The PDK used here is ASAP7 with modified .lib files: the timing, capacitance and power values were changed, while the .lef, .gds and wire RC files are unchanged. All results below are for the modified .lib, and differ from what the original PDK gives.

$ cat config.mk
export PLATFORM = asap7
export DESIGN_NAME = comp_seq_tx
export DESIGN_NICKNAME = d
export VERILOG_FILES = /design/src/rtl/comp_seq_tx.sv
export SDC_FILE = /design/constraint.sdc
export NUM_CORES = 1
export LEC_CHECK = 0
export BUFFER_PORTS_ARGS = -buffer_cell BUFx2_ASAP7_75t_R
export CORE_ASPECT_RATIO = 1.4
export CORE_MARGIN = 1
export CORE_UTILIZATION = 35
export CORNER = WC
export CTS_CLUSTER_SIZE = 28
export DETAILED_ROUTE_END_ITERATION = 10
export PLACE_DENSITY = 0.57
export SLEW_MARGIN = 10
export SYNTH_ARGS = -nofsm -noshare
export SYNTH_HDL_FRONTEND = slang
export SYNTH_SLANG_ARGS = --single-unit
export TNS_END_PERCENT = 5
export WC_NLDM_LIB_FILES = /design/modified/asap7sc7p5t_AO_RVT_SS_nldm_211120.lib /design/modified/asap7sc7p5t_INVBUF_RVT_SS_nldm_220122.lib /design/modified/asap7sc7p5t_OA_RVT_SS_nldm_211120.lib /design/modified/asap7sc7p5t_SIMPLE_RVT_SS_nldm_211120.lib /design/modified/asap7sc7p5t_SEQ_RVT_SS_nldm_220123.lib
$ cat constraint.sdc
# times in ps, capacitances in fF
create_clock -name clk -period 460 [get_ports clk]
set_input_delay 46 -clock clk [delete_from_list [all_inputs] [get_ports clk]]
set_output_delay 46 -clock clk [all_outputs]
set_load 1 [all_outputs]
$ cat src/rtl/comp_seq_tx.sv
// MSB-first parallel-to-serial transmitter feeding a bit-serial comparator.
// Optional reference outputs exp_lt/exp_eq are built when COMP_SEQ_TX_REF_EN is defined.
module comp_seq_tx #(
    parameter int WIDTH = 8
) (
    input  logic             clk,
    input  logic             reset,
    input  logic             start,
    input  logic [WIDTH-1:0] a_in,
    input  logic [WIDTH-1:0] b_in,
    output logic             a_out,
    output logic             b_out,
    output logic             frame_rst,
    output logic             bit_valid,
    output logic             busy,
    output logic             done
`ifdef COMP_SEQ_TX_REF_EN
    ,
    output logic             exp_lt,
    output logic             exp_eq
`endif
);

    localparam int CW = $clog2(WIDTH + 1);

    typedef enum logic [1:0] {
        S_IDLE,
        S_CLEAR,
        S_SHIFT,
        S_DONE
    } state_t;

    state_t           r_state;
    logic [WIDTH-1:0] r_sh_a;
    logic [WIDTH-1:0] r_sh_b;
    logic [CW-1:0]    r_cnt;
    logic             w_accept;
    logic             w_last;

    assign w_accept = start && (r_state == S_IDLE || r_state == S_DONE);
    assign w_last   = (r_cnt == CW'(1));

    // Outputs are registered: each is set on the edge that enters the cycle it describes.
    always_ff @(posedge clk or posedge reset) begin
        if (reset) begin
            r_state   <= S_IDLE;
            r_sh_a    <= '0;
            r_sh_b    <= '0;
            r_cnt     <= '0;
            a_out     <= 1'b0;
            b_out     <= 1'b0;
            frame_rst <= 1'b0;
            bit_valid <= 1'b0;
            busy      <= 1'b0;
            done      <= 1'b0;
        end else begin
            a_out     <= 1'b0;
            b_out     <= 1'b0;
            frame_rst <= 1'b0;
            bit_valid <= 1'b0;
            done      <= 1'b0;
            unique case (r_state)
                S_IDLE, S_DONE: begin
                    if (w_accept) begin
                        r_sh_a    <= a_in;
                        r_sh_b    <= b_in;
                        frame_rst <= 1'b1;
                        busy      <= 1'b1;
                        r_state   <= S_CLEAR;
                    end else begin
                        busy    <= 1'b0;
                        r_state <= S_IDLE;
                    end
                end
                S_CLEAR: begin
                    r_cnt     <= CW'(WIDTH);
                    a_out     <= r_sh_a[WIDTH-1];
                    b_out     <= r_sh_b[WIDTH-1];
                    bit_valid <= 1'b1;
                    busy      <= 1'b1;
                    r_sh_a    <= r_sh_a << 1;
                    r_sh_b    <= r_sh_b << 1;
                    r_state   <= S_SHIFT;
                end
                S_SHIFT: begin
                    r_cnt <= r_cnt - CW'(1);
                    // r_cnt counts bits still on the wire, including the current one.
                    if (w_last) begin
                        done    <= 1'b1;
                        busy    <= 1'b0;
                        r_state <= S_DONE;
                    end else begin
                        a_out     <= r_sh_a[WIDTH-1];
                        b_out     <= r_sh_b[WIDTH-1];
                        bit_valid <= 1'b1;
                        busy      <= 1'b1;
                        r_sh_a    <= r_sh_a << 1;
                        r_sh_b    <= r_sh_b << 1;
                    end
                end
            endcase
        end
    end

`ifdef COMP_SEQ_TX_REF_EN
    always_ff @(posedge clk or posedge reset) begin
        if (reset) begin
            exp_lt <= 1'b0;
            exp_eq <= 1'b0;
        end else if (w_accept) begin
            exp_lt <= (a_in < b_in);
            exp_eq <= (a_in == b_in);
        end
    end
`endif

endmodule

$ cat asap7_excerpts/config.mk
# Some lines of asap7/config.mk
# A value set with ?= is a default, which the design's own settings replace.
export DONT_USE_CELLS          = *x1p*_ASAP7* *xp*_ASAP7*
export DONT_USE_CELLS          += SDF* ICG*
export IO_PLACER_H             ?= M4
export IO_PLACER_V             ?= M5
export MIN_ROUTING_LAYER       ?= M2
export MIN_CLK_ROUTING_LAYER   ?= M4
export MAX_ROUTING_LAYER       ?= M7
$ cat asap7_excerpts/tech.lef
# Some lines of asap7/lef/asap7_tech_1x_201209.lef
LAYER M1
  TYPE ROUTING ;
  DIRECTION VERTICAL ;
  PITCH 0.036 ;
  WIDTH 0.018 ;
END M1
LAYER M2
  TYPE ROUTING ;
  DIRECTION HORIZONTAL ;
  WIDTH 0.018 ;
  PITCH 0.045 0.036 ;
END M2
LAYER M3
  TYPE ROUTING ;
  DIRECTION VERTICAL ;
  PITCH 0.036 ;
  WIDTH 0.018 ;
END M3
LAYER M4
  TYPE ROUTING ;
  DIRECTION HORIZONTAL ;
  PITCH 0.048 ;
  WIDTH 0.024 ;
END M4
LAYER M5
  TYPE ROUTING ;
  DIRECTION VERTICAL ;
  PITCH 0.048 ;
  WIDTH 0.024 ;
END M5
LAYER M6
  TYPE ROUTING ;
  DIRECTION HORIZONTAL ;
  PITCH 0.064 ;
  WIDTH 0.032 ;
END M6
LAYER M7
  TYPE ROUTING ;
  DIRECTION VERTICAL ;
  PITCH 0.064 ;
  WIDTH 0.032 ;
  TYPE ROUTING ;
  DIRECTION VERTICAL ;
END M7
# Some lines of asap7/lef/asap7sc7p5t_28_R_1x_220121a.lef
SITE asap7sc7p5t
  CLASS CORE ;
  SIZE 0.054 BY 0.270 ;
END asap7sc7p5t
$ cat asap7_excerpts/setRC.tcl
# Some lines of asap7/setRC.tcl
# Resistance in kohm and capacitance in fF, per um of wire. Final timing uses extracted values instead.
set_layer_rc -layer M2 -resistance 4.62311E-02 -capacitance 1.84542E-01
set_layer_rc -layer M3 -resistance 3.63251E-02 -capacitance 1.53955E-01
set_layer_rc -layer M4 -resistance 2.03083E-02 -capacitance 1.89434E-01
set_layer_rc -layer M5 -resistance 1.93005E-02 -capacitance 1.71593E-01
set_layer_rc -layer M6 -resistance 1.18619E-02 -capacitance 1.76146E-01
set_layer_rc -layer M7 -resistance 1.25311E-02 -capacitance 1.47030E-01
set_wire_rc -signal -resistance 3.23151E-02 -capacitance 1.73323E-01
set_wire_rc -clock -resistance 5.13971E-02 -capacitance 1.44549E-01
$ cat asap7_excerpts/modified/cells.lib
/* modified .lib: these are not the original PDK's values */
/* Excerpt of the modified library that the flow read. It holds, for a selection of cell families,
   the type with the most total area after synthesis of the first run. Some cells of the worst setup
   path after synthesis of the first run are included. Some of that path's arcs have their delay
   table, with only the index points near the path's slews and loads. Of an arc's conditions, only
   those that set its delay on the path are kept. The other tables are samples, cut to their first
   index points. All files have the units and conditions of the first. Everything else is left out.
   */
/* /design/modified/asap7sc7p5t_AO_RVT_SS_nldm_211120.lib (modified) */
library (asap7sc7p5t_AO_RVT_SS_nldm_211120) {
  delay_model : table_lookup;
  capacitive_load_unit (1,ff);
  leakage_power_unit : "1pW";
  time_unit : "1ps";
  voltage_unit : "1V";
  nom_voltage : 0.63;
  lu_table_template (delay_template_7x7_x1) {
    variable_1 : input_net_transition;
    variable_2 : total_output_net_capacitance;
  }
  power_lut_template (power_template_7x7_x1) {
    variable_1 : input_transition_time;
    variable_2 : total_output_net_capacitance;
  }
  cell (AO31x2_ASAP7_75t_R) {
    area : 0.23328;
    leakage_power () {
      value : 2096.24;
    }
    pin (Y) {
      direction : output;
      function : "(A1 * A2 * A3) + (B)";
      internal_power () {
        related_pin : "B";
        when : "(!A1 * !A2 * !A3)";
        rise_power (power_template_7x7_x1) {
          index_1 ("5, 10");
          index_2 ("1.44, 2.88, 5.76");
          values ( \
            "0.125236, 0.131525, 0.137722", \
            "0.11947, 0.125979, 0.131848" \
          );
        }
      }
    }
    pin (A1) {
      direction : input;
      capacitance : 1.0351;
      rise_capacitance : 1.02639;
      fall_capacitance : 1.0351;
    }
    pin (A2) {
      direction : input;
      capacitance : 0.961733;
      rise_capacitance : 0.961733;
      fall_capacitance : 0.959365;
    }
    pin (A3) {
      direction : input;
      capacitance : 0.952311;
      rise_capacitance : 0.952311;
      fall_capacitance : 0.94764;
    }
    pin (B) {
      direction : input;
      capacitance : 0.867812;
      rise_capacitance : 0.867812;
      fall_capacitance : 0.867388;
    }
  }
  cell (AO32x1_ASAP7_75t_R) {
    area : 0.11664;
    pin (Y) {
      direction : output;
      function : "(A1 * A2 * A3) + (B1 * B2)";
      timing () {
        related_pin : "A3";
        timing_sense : positive_unate;
        timing_type : combinational;
        when : "(A1 * A2 * B1 * !B2)";
        cell_fall (delay_template_7x7_x1) {
          index_1 ("10, 20, 40, 80");
          index_2 ("0.72, 1.44");
          values ( \
            "55.1353, 61.5012", \
            "58.1755, 64.5252", \
            "64.2048, 70.562", \
            "75.3695, 81.864" \
          );
        }
      }
    }
    pin (A1) {
      direction : input;
      capacitance : 0.471648;
      rise_capacitance : 0.468747;
      fall_capacitance : 0.471648;
    }
    pin (A2) {
      direction : input;
      capacitance : 0.386683;
      rise_capacitance : 0.386683;
      fall_capacitance : 0.383974;
    }
    pin (A3) {
      direction : input;
      capacitance : 0.435466;
      rise_capacitance : 0.435466;
      fall_capacitance : 0.431607;
    }
    pin (B1) {
      direction : input;
      capacitance : 0.419546;
      rise_capacitance : 0.419546;
      fall_capacitance : 0.419309;
    }
    pin (B2) {
      direction : input;
      capacitance : 0.376825;
      rise_capacitance : 0.376825;
      fall_capacitance : 0.372593;
    }
  }
  cell (AOI211x1_ASAP7_75t_R) {
    area : 0.17496;
    pin (Y) {
      direction : output;
      function : "(!A1 * !B * !C) + (!A2 * !B * !C)";
      timing () {
        related_pin : "B";
        timing_sense : negative_unate;
        timing_type : combinational;
        when : "(!A1 * A2 * !C)";
        cell_rise (delay_template_7x7_x1) {
          index_1 ("10, 20, 40, 80");
          index_2 ("0.72, 1.44");
          values ( \
            "24.6128, 32.9346", \
            "27.3457, 35.7431", \
            "32.1264, 41.1558", \
            "38.3338, 49.2985" \
          );
        }
      }
    }
    pin (A1) {
      direction : input;
      capacitance : 0.768338;
      rise_capacitance : 0.765715;
      fall_capacitance : 0.768338;
    }
    pin (A2) {
      direction : input;
      capacitance : 0.851291;
      rise_capacitance : 0.841695;
      fall_capacitance : 0.851291;
    }
    pin (B) {
      direction : input;
      capacitance : 0.828317;
      rise_capacitance : 0.819496;
      fall_capacitance : 0.828317;
    }
    pin (C) {
      direction : input;
      capacitance : 0.913453;
      rise_capacitance : 0.913453;
      fall_capacitance : 0.910574;
    }
  }
}
/* /design/modified/asap7sc7p5t_INVBUF_RVT_SS_nldm_220122.lib (modified) */
library (asap7sc7p5t_INVBUF_RVT_SS_nldm_211120) {
  lu_table_template (delay_template_7x7_x1) {
    variable_1 : input_net_transition;
    variable_2 : total_output_net_capacitance;
  }
  cell (BUFx2_ASAP7_75t_R) {
    area : 0.0729;
    leakage_power () {
      value : 1206.98;
    }
    pin (Y) {
      direction : output;
      function : "A";
    }
    pin (A) {
      direction : input;
      capacitance : 0.58754;
      rise_capacitance : 0.58754;
      fall_capacitance : 0.587395;
    }
  }
  cell (BUFx6f_ASAP7_75t_R) {
    area : 0.1458;
    pin (Y) {
      direction : output;
      function : "A";
      timing () {
        related_pin : "A";
        timing_sense : positive_unate;
        timing_type : combinational;
        cell_fall (delay_template_7x7_x1) {
          index_1 ("40, 80");
          index_2 ("2.88, 5.76, 11.52, 23.04");
          values ( \
            "46.3954, 50.8251, 58.1259, 71.0732", \
            "59.5669, 64.3296, 72.066, 85.312" \
          );
        }
      }
    }
    pin (A) {
      direction : input;
      capacitance : 1.29832;
      rise_capacitance : 1.29832;
      fall_capacitance : 1.2969;
    }
  }
  cell (INVx1_ASAP7_75t_R) {
    area : 0.04374;
    leakage_power () {
      value : 608.156;
    }
    pin (Y) {
      direction : output;
      function : "!A";
    }
    pin (A) {
      direction : input;
      capacitance : 0.538252;
      rise_capacitance : 0.538252;
      fall_capacitance : 0.537644;
    }
  }
  cell (INVx2_ASAP7_75t_R) {
    area : 0.05832;
    pin (Y) {
      direction : output;
      function : "!A";
      timing () {
        related_pin : "A";
        timing_sense : negative_unate;
        timing_type : combinational;
        cell_fall (delay_template_7x7_x1) {
          index_1 ("40, 80");
          index_2 ("1.44, 2.88");
          values ( \
            "21.53, 28.7691", \
            "29.0639, 39.3509" \
          );
        }
      }
    }
    pin (A) {
      direction : input;
      capacitance : 1.0317;
      rise_capacitance : 1.0317;
      fall_capacitance : 1.03011;
    }
  }
}
/* /design/modified/asap7sc7p5t_OA_RVT_SS_nldm_211120.lib (modified) */
library (asap7sc7p5t_OA_RVT_SS_nldm_211120) {
  lu_table_template (delay_template_7x7_x1) {
    variable_1 : input_net_transition;
    variable_2 : total_output_net_capacitance;
  }
  cell (OAI21x1_ASAP7_75t_R) {
    area : 0.11664;
    leakage_power () {
      value : 1909.21;
    }
    pin (Y) {
      direction : output;
      function : "(!A1 * !A2) + (!B)";
      timing () {
        related_pin : "A1";
        timing_sense : negative_unate;
        timing_type : combinational;
        cell_rise (delay_template_7x7_x1) {
          index_1 ("5, 10, 20");
          index_2 ("0.72, 1.44, 2.88");
          values ( \
            "16.1699, 21.1735, 31.0269", \
            "17.6795, 22.6593, 32.5835", \
            "20.9168, 25.9091, 35.8515" \
          );
        }
      }
    }
    pin (A1) {
      direction : input;
      capacitance : 1.36756;
      rise_capacitance : 1.36756;
      fall_capacitance : 1.35458;
    }
    pin (A2) {
      direction : input;
      capacitance : 1.16291;
      rise_capacitance : 1.16291;
      fall_capacitance : 1.16042;
    }
    pin (B) {
      direction : input;
      capacitance : 1.55285;
      rise_capacitance : 1.55163;
      fall_capacitance : 1.55285;
    }
  }
}
/* /design/modified/asap7sc7p5t_SIMPLE_RVT_SS_nldm_211120.lib (modified) */
library (asap7sc7p5t_SIMPLE_RVT_SS_nldm_211120) {
  lu_table_template (delay_template_7x7_x1) {
    variable_1 : input_net_transition;
    variable_2 : total_output_net_capacitance;
  }
  power_lut_template (power_template_7x7_x1) {
    variable_1 : input_transition_time;
    variable_2 : total_output_net_capacitance;
  }
  cell (AND2x2_ASAP7_75t_R) {
    area : 0.08748;
    leakage_power () {
      value : 1580.92;
    }
    pin (Y) {
      direction : output;
      function : "(A * B)";
      timing () {
        related_pin : "A";
        timing_sense : positive_unate;
        timing_type : combinational;
        cell_rise (delay_template_7x7_x1) {
          index_1 ("5, 10");
          index_2 ("1.44, 2.88");
          values ( \
            "21.8153, 26.1895", \
            "22.9147, 27.2867" \
          );
        }
      }
      internal_power () {
        related_pin : "B";
        rise_power (power_template_7x7_x1) {
          index_1 ("5, 10, 20");
          index_2 ("1.44, 2.88, 5.76");
          values ( \
            "0.0888627, 0.0927347, 0.0961734", \
            "0.087776, 0.0913914, 0.0949242", \
            "0.0855034, 0.0888518, 0.0921875" \
          );
        }
      }
    }
    pin (A) {
      direction : input;
      capacitance : 0.429596;
      rise_capacitance : 0.429596;
      fall_capacitance : 0.419668;
    }
    pin (B) {
      direction : input;
      capacitance : 0.470772;
      rise_capacitance : 0.470292;
      fall_capacitance : 0.470772;
    }
  }
  cell (NAND2x1_ASAP7_75t_R) {
    area : 0.08748;
    leakage_power () {
      value : 1030.1;
    }
    pin (Y) {
      direction : output;
      function : "(!A) + (!B)";
      timing () {
        related_pin : "A";
        timing_sense : negative_unate;
        timing_type : combinational;
        cell_rise (delay_template_7x7_x1) {
          index_1 ("5, 10, 20");
          index_2 ("0.72, 1.44");
          values ( \
            "11.3222, 14.9123", \
            "12.5658, 16.1867", \
            "15.2416, 18.8406" \
          );
        }
      }
    }
    pin (A) {
      direction : input;
      capacitance : 1.18387;
      rise_capacitance : 1.18387;
      fall_capacitance : 1.1423;
    }
    pin (B) {
      direction : input;
      capacitance : 1.18329;
      rise_capacitance : 1.18317;
      fall_capacitance : 1.18329;
    }
  }
  cell (NOR2x1_ASAP7_75t_R) {
    area : 0.08748;
    leakage_power () {
      value : 1758.29;
    }
    pin (Y) {
      direction : output;
      function : "(!A * !B)";
      timing () {
        related_pin : "A";
        timing_sense : negative_unate;
        timing_type : combinational;
        cell_rise (delay_template_7x7_x1) {
          index_1 ("5, 10, 20");
          index_2 ("0.72, 1.44");
          values ( \
            "11.9924, 15.9915", \
            "13.396, 17.4248", \
            "15.8259, 19.8847" \
          );
        }
      }
    }
    pin (A) {
      direction : input;
      capacitance : 1.26928;
      rise_capacitance : 1.23267;
      fall_capacitance : 1.26928;
    }
    pin (B) {
      direction : input;
      capacitance : 1.29013;
      rise_capacitance : 1.29013;
      fall_capacitance : 1.28781;
    }
  }
  cell (OR3x1_ASAP7_75t_R) {
    area : 0.08748;
    leakage_power () {
      value : 1285.86;
    }
    pin (Y) {
      direction : output;
      function : "(A) + (B) + (C)";
    }
    pin (A) {
      direction : input;
      capacitance : 0.697457;
      rise_capacitance : 0.697457;
      fall_capacitance : 0.696518;
    }
    pin (B) {
      direction : input;
      capacitance : 0.648847;
      rise_capacitance : 0.640472;
      fall_capacitance : 0.648847;
    }
    pin (C) {
      direction : input;
      capacitance : 0.649508;
      rise_capacitance : 0.638162;
      fall_capacitance : 0.649508;
    }
  }
  cell (OR4x2_ASAP7_75t_R) {
    area : 0.11664;
    pin (Y) {
      direction : output;
      function : "(A) + (B) + (C) + (D)";
      timing () {
        related_pin : "D";
        timing_sense : positive_unate;
        timing_type : combinational;
        cell_fall (delay_template_7x7_x1) {
          index_1 ("20, 40, 80");
          index_2 ("2.88, 5.76");
          values ( \
            "109.095, 124.522", \
            "113.308, 128.743", \
            "121.104, 136.461" \
          );
        }
      }
    }
    pin (A) {
      direction : input;
      capacitance : 0.701554;
      rise_capacitance : 0.701554;
      fall_capacitance : 0.697915;
    }
    pin (B) {
      direction : input;
      capacitance : 0.644865;
      rise_capacitance : 0.637545;
      fall_capacitance : 0.644865;
    }
    pin (C) {
      direction : input;
      capacitance : 0.641853;
      rise_capacitance : 0.633221;
      fall_capacitance : 0.641853;
    }
    pin (D) {
      direction : input;
      capacitance : 0.664572;
      rise_capacitance : 0.652704;
      fall_capacitance : 0.664572;
    }
  }
  cell (TIEHIx1_ASAP7_75t_R) {
    area : 0.04374;
    leakage_power () {
      value : 1.03824;
    }
    pin (H) {
      direction : output;
      function : "1";
    }
  }
  cell (XNOR2x2_ASAP7_75t_R) {
    area : 0.16038;
    leakage_power () {
      value : 2492.77;
    }
    pin (Y) {
      direction : output;
      function : "(A * B) + (!A * !B)";
      timing () {
        related_pin : "A";
        timing_sense : positive_unate;
        timing_type : combinational;
        when : "B";
        cell_rise (delay_template_7x7_x1) {
          index_1 ("5, 10");
          index_2 ("1.44, 2.88");
          values ( \
            "26.103, 30.9203", \
            "27.1863, 32.0053" \
          );
        }
      }
    }
    pin (A) {
      direction : input;
      capacitance : 0.857081;
      rise_capacitance : 0.856308;
      fall_capacitance : 0.857081;
    }
    pin (B) {
      direction : input;
      capacitance : 0.815851;
      rise_capacitance : 0.815851;
      fall_capacitance : 0.734966;
    }
  }
}
/* /design/modified/asap7sc7p5t_SEQ_RVT_SS_nldm_220123.lib (modified) */
library (asap7sc7p5t_SEQ_RVT_SS_nldm_220123) {
  lu_table_template (delay_template_7x7) {
    variable_1 : input_net_transition;
    variable_2 : total_output_net_capacitance;
  }
  power_lut_template (passive_power_template_7x1) {
    variable_1 : input_transition_time;
  }
  cell (DFFASRHQNx1_ASAP7_75t_R) {
    area : 0.37908;
    leakage_power () {
      value : 4084.48;
    }
    pin (QN) {
      direction : output;
      function : "IQN";
      timing () {
        related_pin : "CLK";
        timing_sense : non_unate;
        timing_type : rising_edge;
        cell_rise (delay_template_7x7) {
          index_1 ("5, 10");
          index_2 ("1.44, 2.88, 5.76");
          values ( \
            "91.8961, 106.727, 131.273", \
            "93.9385, 108.765, 133.31" \
          );
        }
      }
    }
    pin (CLK) {
      direction : input;
      capacitance : 0.620594;
      rise_capacitance : 0.620594;
      fall_capacitance : 0.619756;
      internal_power () {
        when : "(!D * !RESETN * !SETN * !QN)";
        rise_power (passive_power_template_7x1) {
          index_1 ("5, 10");
          values ( \
            "0.135852, 0.134845" \
          );
        }
      }
    }
    pin (D) {
      direction : input;
      capacitance : 0.75477;
      rise_capacitance : 0.75477;
      fall_capacitance : 0.746021;
    }
    pin (RESETN) {
      direction : input;
      capacitance : 1.00676;
      rise_capacitance : 1.00676;
      fall_capacitance : 1.00252;
    }
    pin (SETN) {
      direction : input;
      capacitance : 1.46777;
      rise_capacitance : 1.46777;
      fall_capacitance : 1.46704;
    }
    ff (IQN,IQNN) {
      clear : "!SETN";
      clocked_on : "CLK";
      next_state : "!D";
      preset : "!RESETN";
    }
  }
}
(results with the modified .lib)
The excerpt's cells in the synthesized netlist of the first run
Instances and area
  DFFASRHQNx1: number 28, area of all instances 10.614 sq um
  AO31x2: number 9, area of all instances 2.100 sq um
  AO32x1: number 16, area of all instances 1.866 sq um
  AND2x2: number 20, area of all instances 1.750 sq um
  AOI211x1: number 10, area of all instances 1.750 sq um
  INVx1: number 26, area of all instances 1.137 sq um
  BUFx2: number 12, area of all instances 0.875 sq um
  OAI21x1: number 4, area of all instances 0.467 sq um
  NAND2x1: number 4, area of all instances 0.350 sq um
  NOR2x1: number 4, area of all instances 0.350 sq um
  OR3x1: number 4, area of all instances 0.350 sq um
  XNOR2x2: number 2, area of all instances 0.321 sq um
  BUFx6f: number 2, area of all instances 0.292 sq um
  INVx2: number 3, area of all instances 0.175 sq um
  OR4x2: number 1, area of all instances 0.117 sq um
  TIEHIx1: number 1, area of all instances 0.044 sq um
  other types (13): number 49, area of all instances 5.263 sq um
  total: number 195, area of all instances 27.819 sq um

Cell delays on the worst setup path before layout of the first run
No wires, ideal clock.
Launch
  path type: reg2reg
  launch clock arrival: 0.0 ps
Arcs
  DFFASRHQNx1: pins CLK to QN, edges rise to rise, input slew 0.0 ps, fanout 4, load 3.28 fF, cell delay 108.1 ps, output arrival 108.1 ps
  INVx2: pins A to Y, edges rise to fall, input slew 74.3 ps, fanout 2, load 1.05 fF, cell delay 25.3 ps, output arrival 133.4 ps
  OR4x2: pins D to Y, edges fall to fall, input slew 27.1 ps, fanout 6, load 4.31 fF, cell delay 118.2 ps, output arrival 251.7 ps
  BUFx6f: pins A to Y, edges fall to fall, input slew 59.0 ps, fanout 10, load 6.14 fF, cell delay 57.7 ps, output arrival 309.4 ps
  AO32x1: pins A3 to Y, edges fall to fall, input slew 25.1 ps, fanout 1, load 0.83 fF, cell delay 60.7 ps, output arrival 370.1 ps
  AOI211x1: pins B to Y, edges fall to rise, input slew 23.8 ps, fanout 1, load 0.75 fF, cell delay 28.7 ps, output arrival 398.8 ps
End of the path
  arrival: 398.8 ps
  data required time: 413.2 ps
  slack: 14.4 ps

(results with the modified .lib)
==> flow_summary.ini, run 1 <==
[sta]
setup_viol = 0
rsz0062_at_grt = no
timing.slew.headroom_pct = 28.8
finalCriticalPeriod_ps = 448
post-route-period-util_pct = 97.4
fmax_mhz = 2230
tightest_slew_ps = 228
fin_tns_setup_ps = 0
finalHoldViolCount = 0
worst_slack_ps = 12.1
finClkSkew_ps = 14.8
hold_slack_ps = 13.7
drv_slew = 0

[power]
internal_power_mw = 0.168
vdd_drop_max_mv = 2.95
powerDensity_mw_per_mm2 = 9490
p_leak_nw = 243
switchingPower_mw = 0.164
swShare_pct = 49.3
power_frac_seq_pct = 26.8
combPwrFrac_pct = 64.0
clock_power_share_pct = 9.2

[final_layout]
drive_above_1_share_pct = 42.5
nets = 293
syn2layout_area_growth_pct = 26.1
layout_common_cells = 64 x BUFx2, 28 x DFFASRHQNx1, 28 x TIEHIx1, 23 x INVx1, 19 x AND2x2
diodes = 0
num-fill-cells = 458
design_area_um2 = 35.1
layout.cells.most_common = BUFx2
fin_util_pct = 45.6

[drt]
first_pass_iters = 3
drt_iter0_drc = 98
drt-vias-per-instance = 5.89
drt.antenna.violating_nets = 0
drc = 0
vias = 2057
wl_per_cell_um = 1.64
wirelength_um = 572

[floorplanning]
die_area_um2 = 120
start_util_pct = 36.1
rows = 38
die_x_um = 9.53
core-area_um2 = 77.0
die_y_um = 12.5
io_pins = 25

[cts]
cts.path.max_buffers = 2
postCtsSetupBuffers = 0
clk_pin_slew_ps = 128
cts_root_buf = BUFx2
clock_sinks = 28
tritoncts = done
htreeDepth = 1
clkLatencyLatePin_ps = 118
cts_buffers = 3

[yosys]
yosys_warnings = 1
synth_area_um2 = 27.8
ys_types = 29
ys.flop_type = DFFASRHQNx1
synth_area_per_cell_um2 = 0.143
ys_ff_latch = 28
synth_top_area_share_pct = 38.2
synth_area_leaders = DFFASRHQNx1 38%, AO31x2 7.5%, AO32x1 6.7%, AND2x2 6.3%, AOI211x1 6.3%
netlist_instances = 195
ys_seq_area_share_pct = 38.2
synth-async-reset-ratio_pct = 100
synth_area_leader_cell = DFFASRHQNx1

[job]
drv_cap = 0

[worst_setup_path]
crit_fanout = 15
worstRegToRegCells = 4
startpoint_type = register
arrival_ps = 534
cp_data_required_time_ps = 546
critPathCaptureType = register
setup.worst_path.class = register to register

[outcome]
status = finished, final reports clean

[placement]
pre_cts_ws_ps = 9.62
io_buffers = 24
place_hpwl_um = 396
placed_area_um2 = 32.7
gp_congestion = 0.531

[global_route]
grt_pass1_wl_um = 948
grt.overflow.total = 0
grt_pass1_vias = 2076
grt_use_total_pct = 6.10
grt_max_degree = 29

[min_path]
hp-class = input port to register
hold_path_depth = 4
state kept, by name, summed over array words and instances, names as in the netlist:
| name | count |
|---|---|
| r_sh_b | 8 |
| bit_valid | 1 |
| r_state | 2 |
| busy | 1 |
| r_sh_a | 8 |
| b_out | 1 |
| done | 1 |
| frame_rst | 1 |
| a_out | 1 |
| r_cnt | 4 |
power groups by stage:
stage                     Clock (mW)  Sequential [mW]  Combinational, mW
final                         0.0307           0.0893              0.213
after global routing          0.0332           0.0918              0.225
after CTS                     0.0317           0.0895              0.213
after detailed placement           0           0.0895              0.208
after global placement             0           0.0894              0.207
after floorplan                    0           0.0864              0.181
synthesized netlist by cell type (2+ instances only):
cell type and number:
AND3x1 7, XNOR2x2 2, AND2x2 20, AO31x2 9
AO21x1 11, NOR2x1 4, AOI21x1 3, OA21x2 4
BUFx3 4, OA211x2 2, AND4x1 10, INVx2 3
BUFx2 12, AOI22x1 2, INVx1 26, AOI211x1 10
DFFASRHQNx1 28, BUFx6f 2, NAND2x1 4, AO32x1 16
OR3x1 4, OAI21x1 4, AOI221x1 2
worst max-delay path, stage by stage (launching register included):
cell         delay [ps]
DFFASRHQNx1         170
BUFx2                80
AND5x2               56
AO32x1               76
AOI211x1             31
cells by family after synthesis:
kind of cell / synth area share [%]
AO/OA/AOI/OAI: 32.2
XOR/XNOR: 1.15
buffers and inverters: 10.6
flip-flops: 38.2
other: 0.157
AND/OR/NAND/NOR: 17.7
worst paths after layout:
kind / slack (ps) / from / to
min in group asynchronous: 30 / reset / bit_valid$_DFF_PP0_
min reg2reg: 107 / r_sh_a[5]$_DFFE_PP0P_ / r_sh_a[6]$_DFFE_PP0P_
min: 14 / b_in[1] / r_sh_b[1]$_DFFE_PP0P_
max reg2reg: 12 / r_state[0]$_DFFE_PP0P_ / r_sh_b[6]$_DFFE_PP0P_
max in group asynchronous: 362 / reset / r_sh_a[0]$_DFFE_PP0P_
max: 12 / r_state[0]$_DFFE_PP0P_ / r_sh_b[6]$_DFFE_PP0P_
stage by stage:
step / std cells / total power [mW]
3_3_place_gp: 319 / 0.297
4_1_cts: 348 / 0.334
5_1_grt: 349 / 0.350
2_1_floorplan: 222 / 0.267
6_report: 349 / 0.333
3_5_place_dp: 319 / 0.298
area by class of cell:
type	count	area [um2]	share of cell area, %
multi-input cells	119	14.4	41.0
flip-flops and latches	28	10.6	30.3
repair buffers	65	4.91	14.0
well taps	76	2.22	6.32
inverters	29	1.36	3.87
tie cells	28	1.22	3.49
clock buffers	4	0.365	1.04
what timing repair did:
| item | CTS | global route |
|---|---|---|
| endpoints found under the hold margin | 46 | 1 |
| cloned | 1 | 0 |
| pin swaps | 1 | 0 |
| hold buffers | 24 | 1 |
| setup endpoints to repair | 9 | 13 |
| resized for setup | 1 | 2 |
per-layer routing:
metal  vias up  wire length [um]  GRT usage [%]
M1         826                 -              -
M2        1132               214           13.3
M3          82               305           13.3
M4          17                34           1.08
M5           0                17           1.78
M6           0                 0              0
M7           -                 0              0
Note: power is estimated with default switching activity, not from simulation.
==> run 2, diff against run 1 <==
Settings changed: PLACE_DENSITY 0.57 to 0.55.
Clock period 460 ps to 510 ps, I/O delays scaled along.
(results with the modified .lib)
==> flow_summary.ini, run 2 (synthesis results as in run 1) <==
[cts]
tritoncts = done
cts_root_buf = BUFx2
clkLatencyLatePin_ps = 120
cts.path.max_buffers = 2
cts-resized-gates = 0
clk_pin_slew_ps = 131
cts_buffers = 3
clock_sinks = 28
htreeDepth = 1

[worst_setup_path]
crit_fanout = 15
critPathCaptureType = register
cp_slowest_cell = OR4x2
setup.worst_path.class = register to register
worstRegToRegCells = 4
cp_slowest_stage_delay_ps = 154
cp_data_required_time_ps = 595
arrival_ps = 569
path_cells = INVx2 -> OR4x2 -> AO32x1 -> AOI211x1
startpoint_type = register

[placement]
pre_cts_ws_ps = 53.2
gp_congestion = 0.506
placed_area_um2 = 32.1
place_inst = 312
io_buffers = 24
place_hpwl_um = 385

[global_route]
grt_use_total_pct = 5.82
grt.overflow.total = 0
grt_pass1_wl_um = 909
grt_pass1_vias = 1941
grt_max_degree = 35

[power]
p_leak_nw = 234
total_power_mw = 0.289
vdd_drop_max_mv = 1.58
powerDensity_mw_per_mm2 = 8420

[min_path]
hold_path_depth = 3
hp-class = input port to register

[final_layout]
fin_util_pct = 44.5
num-fill-cells = 427
largest_registers = r_sh_a (8), r_sh_b (8), r_cnt (4)
design_area_um2 = 34.3
diodes = 0
layout_common_cells = 58 x BUFx2, 28 x DFFASRHQNx1, 28 x TIEHIx1, 24 x INVx1, 20 x AND2x2
nets = 285
fin_cells = 341
drive_above_1_share_pct = 40.4
layout.cells.most_common = BUFx2
syn2layout_area_growth_pct = 23.2

[sta]
tightest_slew_ps = 217
finalHoldViolCount = 0
post-route-period-util_pct = 95.0
rsz0062_at_grt = no
setup_viol = 0
timing.slew.headroom_pct = 32.2
hold_slack_ps = 7.50
fmax_mhz = 2060
fin_tns_setup_ps = 0
drv_slew = 0
worst_slack_ps = 25.7
finClkSkew_ps = 16.3
finalCriticalPeriod_ps = 484

[drt]
vias = 2057
first_pass_iters = 3
wl_per_cell_um = 1.60
drc = 0
drt-vias-per-instance = 6.03
wl_m2_um = 220
wirelength_um = 547
drt.antenna.violating_nets = 0
drt_iter0_drc = 67
m3_length_um = 282
wl_m4_um = 28

[floorplanning]
die_x_um = 9.53
die_y_um = 12.5
die_area_um2 = 120
start_util_pct = 36.1
rows = 38
core-area_um2 = 77.0
io_pins = 25

[outcome]
status = finished, final reports clean

[job]
drv_cap = 0
run 2: cell count changes in the layout (fill, tap and decap cells not counted):
cell    change
INVx1       +1
OR4x2       -1
BUFx2       -6
AND2x2      +1
AND2x4      -1
INVx5       +1
INVx2       -1
BUFx6f      -2
run 2: cell type report:
class                      count  area (um2)  area share, %
tap                           76        2.22           6.47
clock buffer                   3       0.219          0.638
timing repair buffer          58        4.33           12.6
clock inverter                 1       0.102          0.298
tie                           28        1.22           3.57
inverter                      29        1.34           3.91
multi-input combinational    118        14.2           41.5
sequential                    28        10.6           31.0
run 2: timing repair:
| action | 4_1_cts | 5_1_grt |
|---|---|---|
| setup buffers | 0 | 0 |
| endpoints found under the hold margin | 36 | 0 |
| hold buffers | 25 | 0 |
run 2: where the power goes:
| part | switching (mW) | internal, mW | total, mW |
|---|---|---|---|
| registers | 0.0235 | 0.0557 | 0.0792 |
| logic | 0.0996 | 0.0830 | 0.183 |
| clock network | 0.0209 | 0.00569 | 0.0266 |
| total | 0.144 | 0.144 | 0.289 |
run 2: path summary, 6_finish.rpt:
path	start	to	slack, ps
setup / recovery	r_cnt[1]$_DFFE_PP0P_	r_sh_b[3]$_DFFE_PP0P_	26
hold / removal	start	r_state[0]$_DFFE_PP0P_	8
setup reg to reg	r_cnt[1]$_DFFE_PP0P_	r_sh_b[3]$_DFFE_PP0P_	26
hold reg to reg	r_sh_a[5]$_DFFE_PP0P_	r_sh_a[6]$_DFFE_PP0P_	108
max in group asynchronous	reset	r_state[1]$_DFFE_PP0P_	297
min in group asynchronous	reset	busy$_DFF_PP0_	34
run 2: metal layers:
| layer | vias to the layer above | part of all wire (%) | GRT usage, % |
|---|---|---|---|
| M7 | - | 0 | 0 |
| M6 | 0 | 0 | 0 |
| M5 | 0 | 2.9 | 1.88 |
| M4 | 17 | 5.1 | 1.15 |
| M3 | 66 | 52 | 12.1 |
| M2 | 1167 | 40 | 13.2 |
| M1 | 807 | - | - |
run 2: critical path, delay by kind of cell (launching register included):
kind	cells	cell delay, ps
buffers and inverters	1	35
AOI/OAI and AO/OA	2	115
DFF	1	142
and+or+nand+nor	1	154
